<file path="config.mk">
export PLATFORM = ihp-sg13g2
export DESIGN_NAME = pipeline_hazard_ctrl
export DESIGN_NICKNAME = d
export VERILOG_FILES = /design/src/rtl/pipeline_ctrl_pkg.sv /design/src/rtl/pipeline_hazard_ctrl_reg_match.sv /design/src/rtl/pipeline_hazard_ctrl.sv
export SDC_FILE = /design/constraint.sdc
export NUM_CORES = 1
export LEC_CHECK = 0
export ABC_AREA = 1
export BUFFER_PORTS_ARGS = -buffer_cell sg13g2_buf_2
export CAP_MARGIN = 10
export CORE_UTILIZATION = 40
export CTS_CLUSTER_SIZE = 4
export DETAILED_ROUTE_END_ITERATION = 8
export PLACE_DENSITY = 0.66
export SLEW_MARGIN = 10
export SYNTH_ARGS = -nofsm -noshare
export SYNTH_HDL_FRONTEND = slang
export SYNTH_SLANG_ARGS = --single-unit
</file>
<file path="constraint.sdc">
create_clock -name clk -period 2.1 [get_ports clk]
set_input_delay 0.42 -clock clk [delete_from_list [all_inputs] [get_ports clk]]
set_output_delay 0.42 -clock clk [all_outputs]
set_load 0.02 [all_outputs]
</file>
<file path="src/rtl/pipeline_ctrl_pkg.sv">
// Shared types for the vector ASIP pipeline hazard controller.
// Forwarding select encoding, vector-memory FSM states and default widths.
package pipeline_ctrl_pkg;

  localparam int REG_IDX_W_DFLT = 4;

  typedef enum logic [1:0] {
    FWD_RF  = 2'b00,
    FWD_MEM = 2'b01,
    FWD_WB  = 2'b10
  } fwd_sel_t;

  typedef enum logic {
    VMEM_IDLE = 1'b0,
    VMEM_BUSY = 1'b1
  } vmem_state_t;

  // The younger producer (MEM) holds the newer value, so it wins.
  function automatic fwd_sel_t fwd_pick(input logic mem_hit,
                                        input logic wb_hit);
    fwd_sel_t sel;
    sel = FWD_RF;
    priority case (1'b1)
      mem_hit: sel = FWD_MEM;
      wb_hit:  sel = FWD_WB;
      default: sel = FWD_RF;
    endcase
    return sel;
  endfunction

endpackage

</file>
<file path="src/rtl/pipeline_hazard_ctrl_reg_match.sv">
// One producer stage against one source operand.
// Same register file, live writer, same index; scalar R0 never matches.
module reg_match
  import pipeline_ctrl_pkg::*;
#(
  parameter int W = REG_IDX_W_DFLT
) (
  input  logic         p_valid,
  input  logic         p_wreg,
  input  logic         p_vf,
  input  logic [W-1:0] p_dest,
  input  logic         s_vf,
  input  logic [W-1:0] s_idx,
  output logic         hit
);

  assign hit = p_valid & p_wreg
             & (p_vf == s_vf)
             & (p_dest == s_idx)
             & (s_vf | (s_idx != '0));

endmodule

</file>
<file path="src/rtl/pipeline_hazard_ctrl.sv">
// Hazard/sequencing controller for the 5-stage vector ASIP.
// Define FORWARD_EN for EX operand forwarding with load-use-only stalls.
module pipeline_hazard_ctrl
  import pipeline_ctrl_pkg::*;
#(
  parameter int VMEM_CYCLES = 4,
  parameter int REG_IDX_W   = REG_IDX_W_DFLT,
  parameter int PERF_CNT_W  = 16
) (
  input  logic                  clk,
  input  logic                  rst,
  input  logic                  id_valid,
  input  logic                  id_vf,
  input  logic                  id_use1,
  input  logic                  id_use2,
  input  logic [REG_IDX_W-1:0]  id_src1,
  input  logic [REG_IDX_W-1:0]  id_src2,
  input  logic                  ex_valid,
  input  logic                  ex_vf,
  input  logic                  ex_wreg,
  input  logic                  ex_rmem,
  input  logic [REG_IDX_W-1:0]  ex_dest,
  input  logic [REG_IDX_W-1:0]  ex_src1,
  input  logic [REG_IDX_W-1:0]  ex_src2,
  input  logic                  jmp_taken,
  input  logic                  mem_valid,
  input  logic                  mem_vf,
  input  logic                  mem_wreg,
  input  logic                  mem_rmem,
  input  logic                  mem_wmem,
  input  logic [REG_IDX_W-1:0]  mem_dest,
  input  logic                  wb_valid,
  input  logic                  wb_vf,
  input  logic                  wb_wreg,
  input  logic [REG_IDX_W-1:0]  wb_dest,
  output logic                  stall_if,
  output logic                  stall_id,
  output logic                  bubble_ex,
  output logic                  stall_mem,
  output logic                  flush_ifid,
  output logic                  flush_idex,
  output logic [1:0]            fwd_a,
  output logic [1:0]            fwd_b,
  output logic [PERF_CNT_W-1:0] stall_cnt,
  output logic [PERF_CNT_W-1:0] flush_cnt
);

  localparam bit VMEM_STALLS = (VMEM_CYCLES > 1);
  localparam logic [2:0] CNT_INIT =
    VMEM_STALLS ? 3'(VMEM_CYCLES - 2) : 3'd0;

  vmem_state_t state_q, state_d;
  logic [2:0] cnt_q, cnt_d;
  logic [PERF_CNT_W-1:0] stall_cnt_q, stall_cnt_d;
  logic [PERF_CNT_W-1:0] flush_cnt_q, flush_cnt_d;
  logic vmem_stall, vmem_start, raw_hit;
  logic jmp_flush, raw_stall;

  logic [1:0][REG_IDX_W-1:0] id_src;
  logic [1:0] id_use, hit_ex;

  assign id_src = {id_src2, id_src1};
  assign id_use = {id_use2, id_use1};

  for (genvar s = 0; s < 2; s++) begin : g_id_ex
    reg_match #(.W(REG_IDX_W)) u_ex (
      .p_valid(ex_valid), .p_wreg(ex_wreg),
      .p_vf(ex_vf), .p_dest(ex_dest),
      .s_vf(id_vf), .s_idx(id_src[s]),
      .hit(hit_ex[s])
    );
  end

`ifdef FORWARD_EN
  logic [1:0][REG_IDX_W-1:0] ex_src;
  logic [1:0] fw_mem, fw_wb;
  fwd_sel_t sel_a, sel_b;

  assign ex_src = {ex_src2, ex_src1};

  for (genvar s = 0; s < 2; s++) begin : g_fwd
    reg_match #(.W(REG_IDX_W)) u_mem (
      .p_valid(mem_valid), .p_wreg(mem_wreg),
      .p_vf(mem_vf), .p_dest(mem_dest),
      .s_vf(ex_vf), .s_idx(ex_src[s]),
      .hit(fw_mem[s])
    );
    reg_match #(.W(REG_IDX_W)) u_wb (
      .p_valid(wb_valid), .p_wreg(wb_wreg),
      .p_vf(wb_vf), .p_dest(wb_dest),
      .s_vf(ex_vf), .s_idx(ex_src[s]),
      .hit(fw_wb[s])
    );
  end

  assign sel_a = fwd_pick(fw_mem[0], fw_wb[0]);
  assign sel_b = fwd_pick(fw_mem[1], fw_wb[1]);
  assign fwd_a = rst ? 2'b00 : sel_a;
  assign fwd_b = rst ? 2'b00 : sel_b;
  // Only a load result is too late to forward into EX.
  assign raw_hit = id_valid & ex_rmem & |(id_use & hit_ex);
`else
  logic [1:0] hit_mem, hit_wb;
  logic unused_fwd;

  for (genvar s = 0; s < 2; s++) begin : g_id_late
    reg_match #(.W(REG_IDX_W)) u_mem (
      .p_valid(mem_valid), .p_wreg(mem_wreg),
      .p_vf(mem_vf), .p_dest(mem_dest),
      .s_vf(id_vf), .s_idx(id_src[s]),
      .hit(hit_mem[s])
    );
    reg_match #(.W(REG_IDX_W)) u_wb (
      .p_valid(wb_valid), .p_wreg(wb_wreg),
      .p_vf(wb_vf), .p_dest(wb_dest),
      .s_vf(id_vf), .s_idx(id_src[s]),
      .hit(hit_wb[s])
    );
  end

  assign fwd_a = FWD_RF;
  assign fwd_b = FWD_RF;
  assign unused_fwd = ^{ex_src1, ex_src2, ex_rmem};
  assign raw_hit = id_valid
                 & |(id_use & (hit_ex | hit_mem | hit_wb));
`endif

  assign vmem_start = mem_valid & mem_vf
                    & (mem_rmem | mem_wmem) & VMEM_STALLS;

  always_comb begin
    state_d    = state_q;
    cnt_d      = cnt_q;
    vmem_stall = 1'b0;
    unique case (state_q)
      VMEM_IDLE: begin
        if (vmem_start) begin
          vmem_stall = 1'b1;
          cnt_d      = CNT_INIT;
          state_d    = VMEM_BUSY;
        end
      end
      VMEM_BUSY: begin
        vmem_stall = (cnt_q != 3'd0);
        cnt_d      = cnt_q - 3'd1;
        if (cnt_q == 3'd0) begin
          cnt_d   = 3'd0;
          state_d = VMEM_IDLE;
        end
      end
      default: begin
        cnt_d   = 3'd0;
        state_d = VMEM_IDLE;
      end
    endcase
  end

  // A jump flushes ID, so a RAW stall in the same cycle is moot.
  assign jmp_flush = !rst & jmp_taken & !vmem_stall;
  assign raw_stall = !rst & raw_hit & !vmem_stall & !jmp_taken;

  assign stall_mem  = !rst & vmem_stall;
  assign stall_if   = stall_mem | raw_stall;
  assign stall_id   = stall_mem | raw_stall;
  assign bubble_ex  = raw_stall;
  assign flush_ifid = jmp_flush;
  assign flush_idex = jmp_flush;

  assign stall_cnt_d = stall_cnt_q
    + PERF_CNT_W'(stall_if & ~&stall_cnt_q);
  assign flush_cnt_d = flush_cnt_q
    + PERF_CNT_W'(jmp_flush & ~&flush_cnt_q);

  assign stall_cnt = stall_cnt_q;
  assign flush_cnt = flush_cnt_q;

  always_ff @(posedge clk or posedge rst) begin
    if (rst) begin
      state_q     <= VMEM_IDLE;
      cnt_q       <= 3'd0;
      stall_cnt_q <= '0;
      flush_cnt_q <= '0;
    end else begin
      state_q     <= state_d;
      cnt_q       <= cnt_d;
      stall_cnt_q <= stall_cnt_d;
      flush_cnt_q <= flush_cnt_d;
    end
  end

endmodule

</file>
==> results.sh, run 1 <==
export IMPL_nets=388
export IMPL_synth_seq_cells=36
export IMPL_finalHoldViolCount=0
export IMPL_pre_cts_slack_ns=0.208
export IMPL_finalSetupViolations=0
export IMPL_die_width_um=132
export IMPL_wl_per_cell_um=20.7
export IMPL_grt_pass1_vias=1780
export IMPL_cp_arrival_ns=1.38
export IMPL_synth_xor_area_share_pct=16.6
export IMPL_num_vias=1659
export IMPL_io_buffers=75
export IMPL_worstPathMaxFanout=6
export IMPL_dp_hpwl_um=5950
export IMPL_grt_max_degree=9
export IMPL_cts_setup_buffers=0
export IMPL_cts_root_buf="buf_4"
export IMPL_taps=0
export IMPL_end_kind="output pin"
export IMPL_max_cap_viol_count=0
export IMPL_p_leak_uw=0.300
export IMPL_num_rows=25
export IMPL_htreeDepth=3
export IMPL_routed_via_density=4.84
export IMPL_ant_nets=0
export IMPL_insertion_delay_ns=0.22
export IMPL_fin_total_pwr_uw=1930
export IMPL_skew_ns=0.00313
export IMPL_cts_sinks=36
export IMPL_clk_pin_slew_ns=0.04
export IMPL_syn_avg_cell_area_um2=15.0
export IMPL_cts_repair_resized=0
export IMPL_timing_critical_path_buf_inv=3
export IMPL_drt_wl_total_um=7090
export IMPL_final_max_slew_viol_count=0
export IMPL_synth_area_mux_share_pct=0
export IMPL_drtPass1Iterations=4
export IMPL_die_h_um=132
export IMPL_fanout_violations=0
export IMPL_cp_common_cell="nand2_1"
export IMPL_drc=0
export IMPL_worst_path_dominant_cell_family="simple AND/OR/NAND/NOR gates"
export IMPL_final_util_pct=50.7
export IMPL_ys_seq_area_share_pct=46.8
export IMPL_yosysWarnings=1
export IMPL_synth_compound_area_share_pct=3.51
export IMPL_initial_core_util_pct=41.4
export IMPL_final_cell_area_um2=4620
export IMPL_placed_area_um2=4470
export IMPL_cts_tree="built"
export IMPL_crit_type="input pin to output pin"
export IMPL_cp_required_ns=1.68
export IMPL_slowest_delay_ns=0.15
export IMPL_nFillCells=549
export IMPL_critPathSlowestCell="buf_2"
export IMPL_gr_usage_all_layers_pct=5.85
export IMPL_numCtsBuffers=9
export IMPL_yosys_area_share_simple_pct=27.5
export IMPL_fmax_mhz=557
export IMPL_io_pins=89
export IMPL_tightest_slew_ns=0.265
export IMPL_drtIter0Drc=73
export IMPL_setup_tns_ns=0
export IMPL_postSynthCellCount=252
export IMPL_ctsHoldBuffers=0
export IMPL_rsz0062_at_grt="no"
export IMPL_power_density_nw_per_um2=418
export IMPL_n_antenna_cell=0
export IMPL_timing_final_crit_share_pct=85.6
export IMPL_grt_overflow=0
export IMPL_netlist_area_um2=3770
export IMPL_place_congestion=0.556
export IMPL_ir_worst_vdd_v=0.00372
export IMPL_fin_crit_ns=1.80
export IMPL_critical_path_startpoint_type="input pin"
export IMPL_ys_types=26
export IMPL_core_um2=9120
export IMPL_antenna_found_initial=0
export IMPL_clockBufferDepth=2
export IMPL_drive_above_1_share_pct=28.0
export IMPL_hold_class="flop to flop"
export IMPL_area_delta_synth_final_pct=22.7
export IMPL_worst_slack_ns=0.303
export IMPL_status="complete, no violations"
export IMPL_grt_first_pass_wirelength_um=11200
export IMPL_max_slew_margin_pct=89.4
export IMPL_synth_comb_area_leader="simple AND/OR/NAND/NOR gates"
export IMPL_dieArea_um2=17400
export IMPL_crit_path_cell_trace="buf_2 > inv_1 > a21oi_1 > nand2_1 > nor2_1 > nand2_1 > nand3_1 > nand2_1 > nand2_1 > nand2_1 > nand2_1 > buf_2"
## cells by family after synthesis
| family | count (synthesis) |
|---|---|
| AND/OR/NAND/NOR | 123 |
| XOR/XNOR | 43 |
| flip-flops | 36 |
| buffers and inverters | 35 |
| AO/OA/AOI/OAI | 14 |
| other | 1 |
## sequential cells by signal, indices dropped and copies added (netlist names)
register   cells
state_q        1
flush_cnt     16
cnt_q          3
stall_cnt     16
## Yosys cell counts
| master | n | area share [%] |
|---|---|---|
| inv_4 | 1 | 0.29 |
| tielo | 1 | 0.19 |
| nor3_2 | 2 | 0.87 |
| nor2_2 | 4 | 1.2 |
| nand4_1 | 1 | 0.29 |
| nor2_1 | 24 | 4.6 |
| nand2b_1 | 4 | 0.96 |
| nand3b_1 | 2 | 0.67 |
| nor2b_1 | 11 | 2.6 |
| nor4_1 | 4 | 1.2 |
| dfrbpq_1 | 36 | 47 |
| o21ai_1 | 3 | 0.72 |
| nor3_1 | 3 | 0.72 |
| xor2_1 | 14 | 5.4 |
| xnor2_1 | 29 | 11 |
| nand2_1 | 48 | 9.2 |
| buf_1 | 6 | 1.2 |
| a21oi_1 | 10 | 2.4 |
| or2_1 | 1 | 0.24 |
| nand2b_2 | 1 | 0.38 |
| and2_2 | 1 | 0.29 |
| nand3_1 | 15 | 3.6 |
| nand2_2 | 1 | 0.29 |
| nor2b_2 | 1 | 0.34 |
| inv_1 | 28 | 4.0 |
| a21oi_2 | 1 | 0.38 |
## worst min-delay path: stages (launching register included)
cell      delay [ns]
dfrbpq_1        0.18
o21ai_1         0.04
nand2_1         0.04
## where the power goes
part / internal [µW] / switching, µW
clock network: 162 / 153
registers: 1090 / 76.9
logic: 198 / 251
total: 1450 / 481
## final timing paths
path | startpoint | end | slack [ns] | cells past startpoint
max | id_vf | stall_if | 0.30 | 12
min | cnt_q[1] | cnt_q[1] | 0.29 | 2
max reg2reg | cnt_q[0] | flush_cnt[15] | 0.51 | 12
min reg2reg | cnt_q[1] | cnt_q[1] | 0.29 | 2
max in group asynchronous | rst | stall_cnt[9] | 1.06 | 4
min in group asynchronous | rst | flush_cnt[1] | 0.55 | 2
## final cells by class
type                       instances  area (µm²)  share of cell area, %
tie                                4        29.0                  0.628
clock inverter                     4        21.8                  0.471
sequential                        36        1760                   38.1
timing repair buffer              81         724                   15.7
inverter                          29         163                   3.53
multi-input combinational        180        1790                   38.8
clock buffer                       9         131                   2.82
## metrics by stage
| stage | hold WS, ns | cells |
|---|---|---|
| floorplan | 0.265 | 255 |
| global placement | 0.280 | 330 |
| detailed placement | 0.283 | 330 |
| CTS | 0.296 | 343 |
| global route | 0.315 | 343 |
| finish | 0.290 | 343 |
## routing by layer
metal	routed length [µm]	part of all wire (%)	vias up	GRT usage [%]
Metal1	-	-	985	-
Metal2	3940	56	662	14.4
Metal3	3110	44	12	9.60
Metal4	45	0.63	0	0
Metal5	0	0	-	0
## cell usage in the layout, fill, tap and decap left out
cell      count
buf_1         6
nand2_2       1
nor2b_1      11
nor2_1       24
nor2b_2       1
or2_1         1
xor2_1       14
o21ai_1       3
tielo         4
nand3b_1      2
inv_1        32
nand3_1      15
nand2_1      48
a21oi_1      10
nor2_2        4
buf_2        75
nand4_1       1
nor3_2        2
nand2b_2      1
nand2b_1      4
a21oi_2       1
dfrbpq_1     36
buf_4         9
and2_2        1
nor3_1        3
nor4_1        4
inv_4         1
xnor2_1      29
Power figures use the tool's default switching activity.
==> run 2: changes to the inputs <==
--- a/config.mk
+++ b/config.mk
@@ -12,6 +12,8 @@
 export CTS_CLUSTER_SIZE = 4
 export DETAILED_ROUTE_END_ITERATION = 8
 export PLACE_DENSITY = 0.66
+export REMOVE_ABC_BUFFERS = 1
+export SETUP_SLACK_MARGIN = 0.02
 export SLEW_MARGIN = 10
 export SYNTH_ARGS = -nofsm -noshare
 export SYNTH_HDL_FRONTEND = slang
==> results.sh, run 2 (same netlist as run 1, synthesis figures left out) <==
export IMPL_status="complete, no violations"
export IMPL_wl_metal4_um=67
export IMPL_finalHoldViolCount=0
export IMPL_crit_type="input pin to output pin"
export IMPL_dieArea_um2=17400
export IMPL_die_width_um=132
export IMPL_cts_setup_buffers=0
export IMPL_final_common_cell="buf_2"
export IMPL_drt_wl_total_um=7130
export IMPL_ant_nets=0
export IMPL_antenna_found_initial=0
export IMPL_cp_arrival_ns=1.29
export IMPL_hold_class="flop to flop"
export IMPL_gr_usage_all_layers_pct=6.02
export IMPL_nets=389
export IMPL_num_rows=25
export IMPL_clk_pin_slew_ns=0.04
export IMPL_finalSetupViolations=0
export IMPL_cts_root_buf="buf_4"
export IMPL_dp_cells=331
export IMPL_clockBufferDepth=2
export IMPL_htreeDepth=3
export IMPL_multi_input_area_um2=1790
export IMPL_n_antenna_cell=0
export IMPL_routed_via_density=4.79
export IMPL_grt_pass1_vias=1867
export IMPL_initial_core_util_pct=41.4
export IMPL_drtIter0Drc=56
export IMPL_cp_startpoint="id_vf"
export IMPL_end_kind="output pin"
export IMPL_worstPathMaxFanout=6
export IMPL_wl_metal2_um=4050
export IMPL_grt_max_degree=9
export IMPL_ctsHoldBuffers=0
export IMPL_reg2reg_slack_ns=0.55
export IMPL_insertion_delay_ns=0.22
export IMPL_core_um2=9120
export IMPL_num_vias=1648
export IMPL_io_pins=89
export IMPL_taps=0
export IMPL_fin_crit_ns=1.71
export IMPL_fanout_violations=0
export IMPL_wl_metal3_um=3010
export IMPL_fin_cells=344
export IMPL_numCtsBuffers=9
export IMPL_layout_common_cells="buf_2 (75), nand2_1 (48), dfrbpq_1 (36)"
export IMPL_critical_path_startpoint_type="input pin"
export IMPL_fmax_mhz=585
export IMPL_grt_first_pass_wirelength_um=11500
export IMPL_highest_layer="Metal4"
export IMPL_r2r_end="flush_cnt[11]"
export IMPL_drc=0
export IMPL_ir_worst_vdd_v=0.00847
export IMPL_reg2reg_from="cnt_q[1]"
export IMPL_place_congestion=0.509
export IMPL_dp_hpwl_um=6010
export IMPL_wl_per_cell_um=20.7
export IMPL_power_density_nw_per_um2=419
export IMPL_cts_sinks=36
export IMPL_skew_ns=0.00427
export IMPL_reg2reg_depth=12
export IMPL_nFillCells=565
export IMPL_hold_worst_slack_ns=0.290
export IMPL_cts_repair_resized=0
export IMPL_io_buffers=75
export IMPL_drive_above_1_share_pct=27.9
export IMPL_ff_latch_area_um2=1760
export IMPL_fin_total_pwr_uw=1940
export IMPL_p_leak_uw=0.297
export IMPL_drtPass1Iterations=4
export IMPL_tightest_slew_ns=0.256
export IMPL_rsz0062_at_grt="no"
export IMPL_area_delta_synth_final_pct=22.9
export IMPL_cp_required_ns=1.68
export IMPL_crit_end="stall_if"
export IMPL_max_cap_viol_count=0
export IMPL_max_slew_margin_pct=89.8
export IMPL_cts_tree="built"
export IMPL_final_max_slew_viol_count=0
export IMPL_timing_final_crit_share_pct=81.4
export IMPL_grt_overflow=0
export IMPL_die_h_um=132
## run 2: layout make-up
cell class	count	share of cell area, %
inverter	29	3.53
timing repair buffer	82	15.8
clock buffer	9	2.82
tie	4	0.627
clock inverter	4	0.470
multi-input combinational	180	38.7
sequential	36	38.1
## run 2: how the worst min path moves through the flow
stage	cells after the start	startpoint	end	slack, ns
global placement	2	cnt_q[1]	cnt_q[1]	0.28
CTS	2	cnt_q[1]	cnt_q[1]	0.30
floorplan	2	cnt_q[1]	cnt_q[1]	0.27
global route	2	stall_cnt[2]	stall_cnt[2]	0.31
finish	2	cnt_q[1]	cnt_q[1]	0.29
detailed placement	2	cnt_q[2]	cnt_q[2]	0.29
## run 2: critical path: stages
cell and delay [ns]:
buf_2 0.08, inv_1 0.06, a21oi_1 0.08, nand2_1 0.09, nor2_1 0.07, nand2_1 0.06
nand3_1 0.04, nand2_1 0.05, nand2_1 0.04, nand2_1 0.06, nand2_1 0.11, buf_2 0.13
## run 2: where the power goes
part | switching (µW) | internal, µW
Clock | 158 | 162
Sequential | 81.0 | 1090
Combinational | 247 | 198
## run 2: through the flow
stage / setup TNS, ns / area (µm²) / setup WS, ns / utilization [%]
final: 0 / 4630 / 0.391 / 50.8
after detailed placement: 0 / 4480 / 0.238 / 49.1
after floorplan: -0.0468 / 3750 / -0.0331 / -
after CTS: 0 / 4630 / 0.354 / 50.8
after global placement: 0 / 4480 / 0.268 / 49.1
after global routing: 0 / 4630 / 0.237 / 50.8
## run 2: layer usage
layer | vias up | GRT usage (%)
Metal1 | 993 | -
Metal3 | 10 | 9.40
Metal5 | - | 0
Metal4 | 0 | 0
Metal2 | 645 | 15.4
==> run 3: changes to the inputs <==
--- a/config.mk
+++ b/config.mk
@@ -11,7 +11,7 @@
 export CORE_UTILIZATION = 40
 export CTS_CLUSTER_SIZE = 4
 export DETAILED_ROUTE_END_ITERATION = 8
-export PLACE_DENSITY = 0.66
+export PLACE_DENSITY = 0.63
 export REMOVE_ABC_BUFFERS = 1
 export SETUP_SLACK_MARGIN = 0.02
 export SLEW_MARGIN = 10
==> constraint.sdc (replaced) <==
create_clock -name clk -period 1.7 [get_ports clk]
set_input_delay 0.34 -clock clk [delete_from_list [all_inputs] [get_ports clk]]
set_output_delay 0.34 -clock clk [all_outputs]
set_load 0.02 [all_outputs]
==> results.sh, run 3 (same netlist as run 1, synthesis figures left out) <==
export IMPL_status="complete, no violations"
export IMPL_slowest_delay_ns=0.11
export IMPL_layout_common_cells="buf_2 (75), nand2_1 (47), dfrbpq_1 (36)"
export IMPL_cp_required_ns=1.36
export IMPL_grt_overflow=0
export IMPL_wl_metal4_um=86
export IMPL_final_util_pct=51.7
export IMPL_end_kind="output pin"
export IMPL_place_congestion=0.485
export IMPL_final_cell_area_um2=4720
export IMPL_grt_first_pass_wirelength_um=11500
export IMPL_num_rows=25
export IMPL_crit_path_cell_trace="buf_2 > xnor2_1 > nand2_1 > nor2b_1 > nand2_1 > nand3_1 > nand2_1 > nand2_1 > nand2_1 > nand2_2 > buf_2"
export IMPL_placed_area_um2=4520
export IMPL_grt_pass1_vias=1830
export IMPL_fmax_mhz=661
export IMPL_clockBufferDepth=2
export IMPL_io_pins=89
export IMPL_min_delay_start="cnt_q[1]"
export IMPL_taps=0
export IMPL_io_buffers=75
export IMPL_drc=0
export IMPL_cp_arrival_ns=1.17
export IMPL_timing_critical_path_buf_inv=2
export IMPL_cp_common_cell="nand2_1"
export IMPL_grt_max_degree=9
export IMPL_critPathSlowestCell="buf_2"
export IMPL_cts_sinks=36
export IMPL_drtPass1Iterations=4
export IMPL_fin_total_pwr_uw=2430
export IMPL_final_max_slew_viol_count=0
export IMPL_die_h_um=132
export IMPL_worstPathMaxFanout=5
export IMPL_final_common_cell="buf_2"
export IMPL_ant_nets=0
export IMPL_dp_hpwl_um=6170
export IMPL_fin_cells=354
export IMPL_wl_metal2_um=4340
export IMPL_n_antenna_cell=0
export IMPL_skew_ns=0.00542
export IMPL_tightest_slew_ns=0.242
export IMPL_fanout_violations=0
export IMPL_reg2reg_from="cnt_q[0]"
export IMPL_area_delta_synth_final_pct=25.1
export IMPL_fin_crit_ns=1.51
export IMPL_finalSetupViolations=0
export IMPL_ir_worst_vdd_v=0.00794
export IMPL_hold_depth=2
export IMPL_nets=399
export IMPL_cts_tree="built"
export IMPL_hold_end="cnt_q[1]"
export IMPL_wl_per_cell_um=20.5
export IMPL_initial_core_util_pct=41.4
export IMPL_gr_usage_all_layers_pct=5.93
export IMPL_dieArea_um2=17400
export IMPL_max_cap_viol_count=0
export IMPL_max_slew_margin_pct=90.3
export IMPL_cts_root_buf="buf_4"
export IMPL_wl_metal3_um=2810
export IMPL_drt_wl_total_um=7240
export IMPL_dp_cells=336
export IMPL_numCtsBuffers=9
export IMPL_finalHoldViolCount=0
export IMPL_insertion_delay_ns=0.22
export IMPL_worst_path_dominant_cell_family="simple AND/OR/NAND/NOR gates"
export IMPL_drtIter0Drc=56
export IMPL_nFillCells=552
export IMPL_highest_layer="Metal4"
export IMPL_core_um2=9120
export IMPL_drive_above_1_share_pct=27.7
export IMPL_critical_path_startpoint_type="input pin"
export IMPL_r2r_end="flush_cnt[11]"
export IMPL_antenna_found_initial=0
export IMPL_reg2reg_depth=14
export IMPL_hold_class="flop to flop"
export IMPL_num_vias=1713
export IMPL_htreeDepth=3
export IMPL_reg2reg_slack_ns=0.20
export IMPL_die_width_um=132
export IMPL_power_density_nw_per_um2=515
export IMPL_rsz0062_at_grt="no"
export IMPL_routed_via_density=4.84
export IMPL_clk_pin_slew_ns=0.04
export IMPL_p_leak_uw=0.296
export IMPL_crit_type="input pin to output pin"
export IMPL_timing_final_crit_share_pct=89.0
==> run 3: cell types whose count changed in the layout (fill, tap and decap cells not counted) <==
cell     previous run  this run
nand2_2             1         2
nand2_1            48        47
buf_1               7        16
buf_4               9        10
==> run 3: report_power, final <==
part	total, µW	switching, µW	internal (µW)
Clock	397	196	201
Combinational	579	317	262
Sequential	1450	101	1350
Total	2430	614	1810
==> run 3: worst register-to-register path, stage delays in order, from the launching register on <==
cell and delay, ns:
dfrbpq_1 0.21, inv_4 0.04, nand2b_2 0.05, nor2_2 0.07
a21oi_2 0.08, nor3_2 0.12, and2_2 0.15, nand2_2 0.07
nor2_2 0.10, nand3b_1 0.11, buf_4 0.10, buf_1 0.07
nor2b_2 0.07, nand2_1 0.07, a21oi_1 0.07
==> run 3: area by class of cell <==
class,count,area (µm²),area share (%)
Clock inverter,4,21.8,0.462
Clock buffer,9,131,2.77
Multi-Input combinational cell,180,1800,38.1
Sequential cell,36,1760,37.4
Timing Repair Buffer,92,811,17.2
Inverter,29,163,3.46
Tie cell,4,29.0,0.616
==> run 3: timing repair <==
action,CTS,global route
gates resized for setup,0,1
setup buffers,0,5
hold buffers,0,0
hold endpoints to repair,0,0
endpoints found under the setup margin,0,3
==> run 3: layer usage <==
| metal | vias to the layer above | track usage [%] |
|---|---|---|
| Metal1 | 1005 | - |
| Metal2 | 695 | 16.1 |
| Metal3 | 13 | 8.57 |
| Metal4 | 0 | 0 |
| Metal5 | - | 0 |
==> run 3: worst max-delay path by stage <==
stage | from | end | cells after the start
6_report | id_vf | stall_if | 11
3_5_place_dp | mem_rmem | flush_cnt[15] | 13
3_3_place_gp | mem_rmem | flush_cnt[15] | 13
5_1_grt | id_vf | stall_if | 12
4_1_cts | id_vf | stall_if | 11
2_1_floorplan | rst | stall_cnt[12] | 10
==> run 3: metrics by stage <==
step / setup slack [ns] / hold slack, ns / TNS (ns)
CTS: 0.109 / 0.297 / 0
floorplan: -0.353 / 0.265 / -3.75
global route: 0.0312 / 0.313 / 0
finish: 0.188 / 0.289 / 0
detailed placement: -0.0230 / 0.285 / -0.0230
global placement: -0.00150 / 0.279 / -0.00150
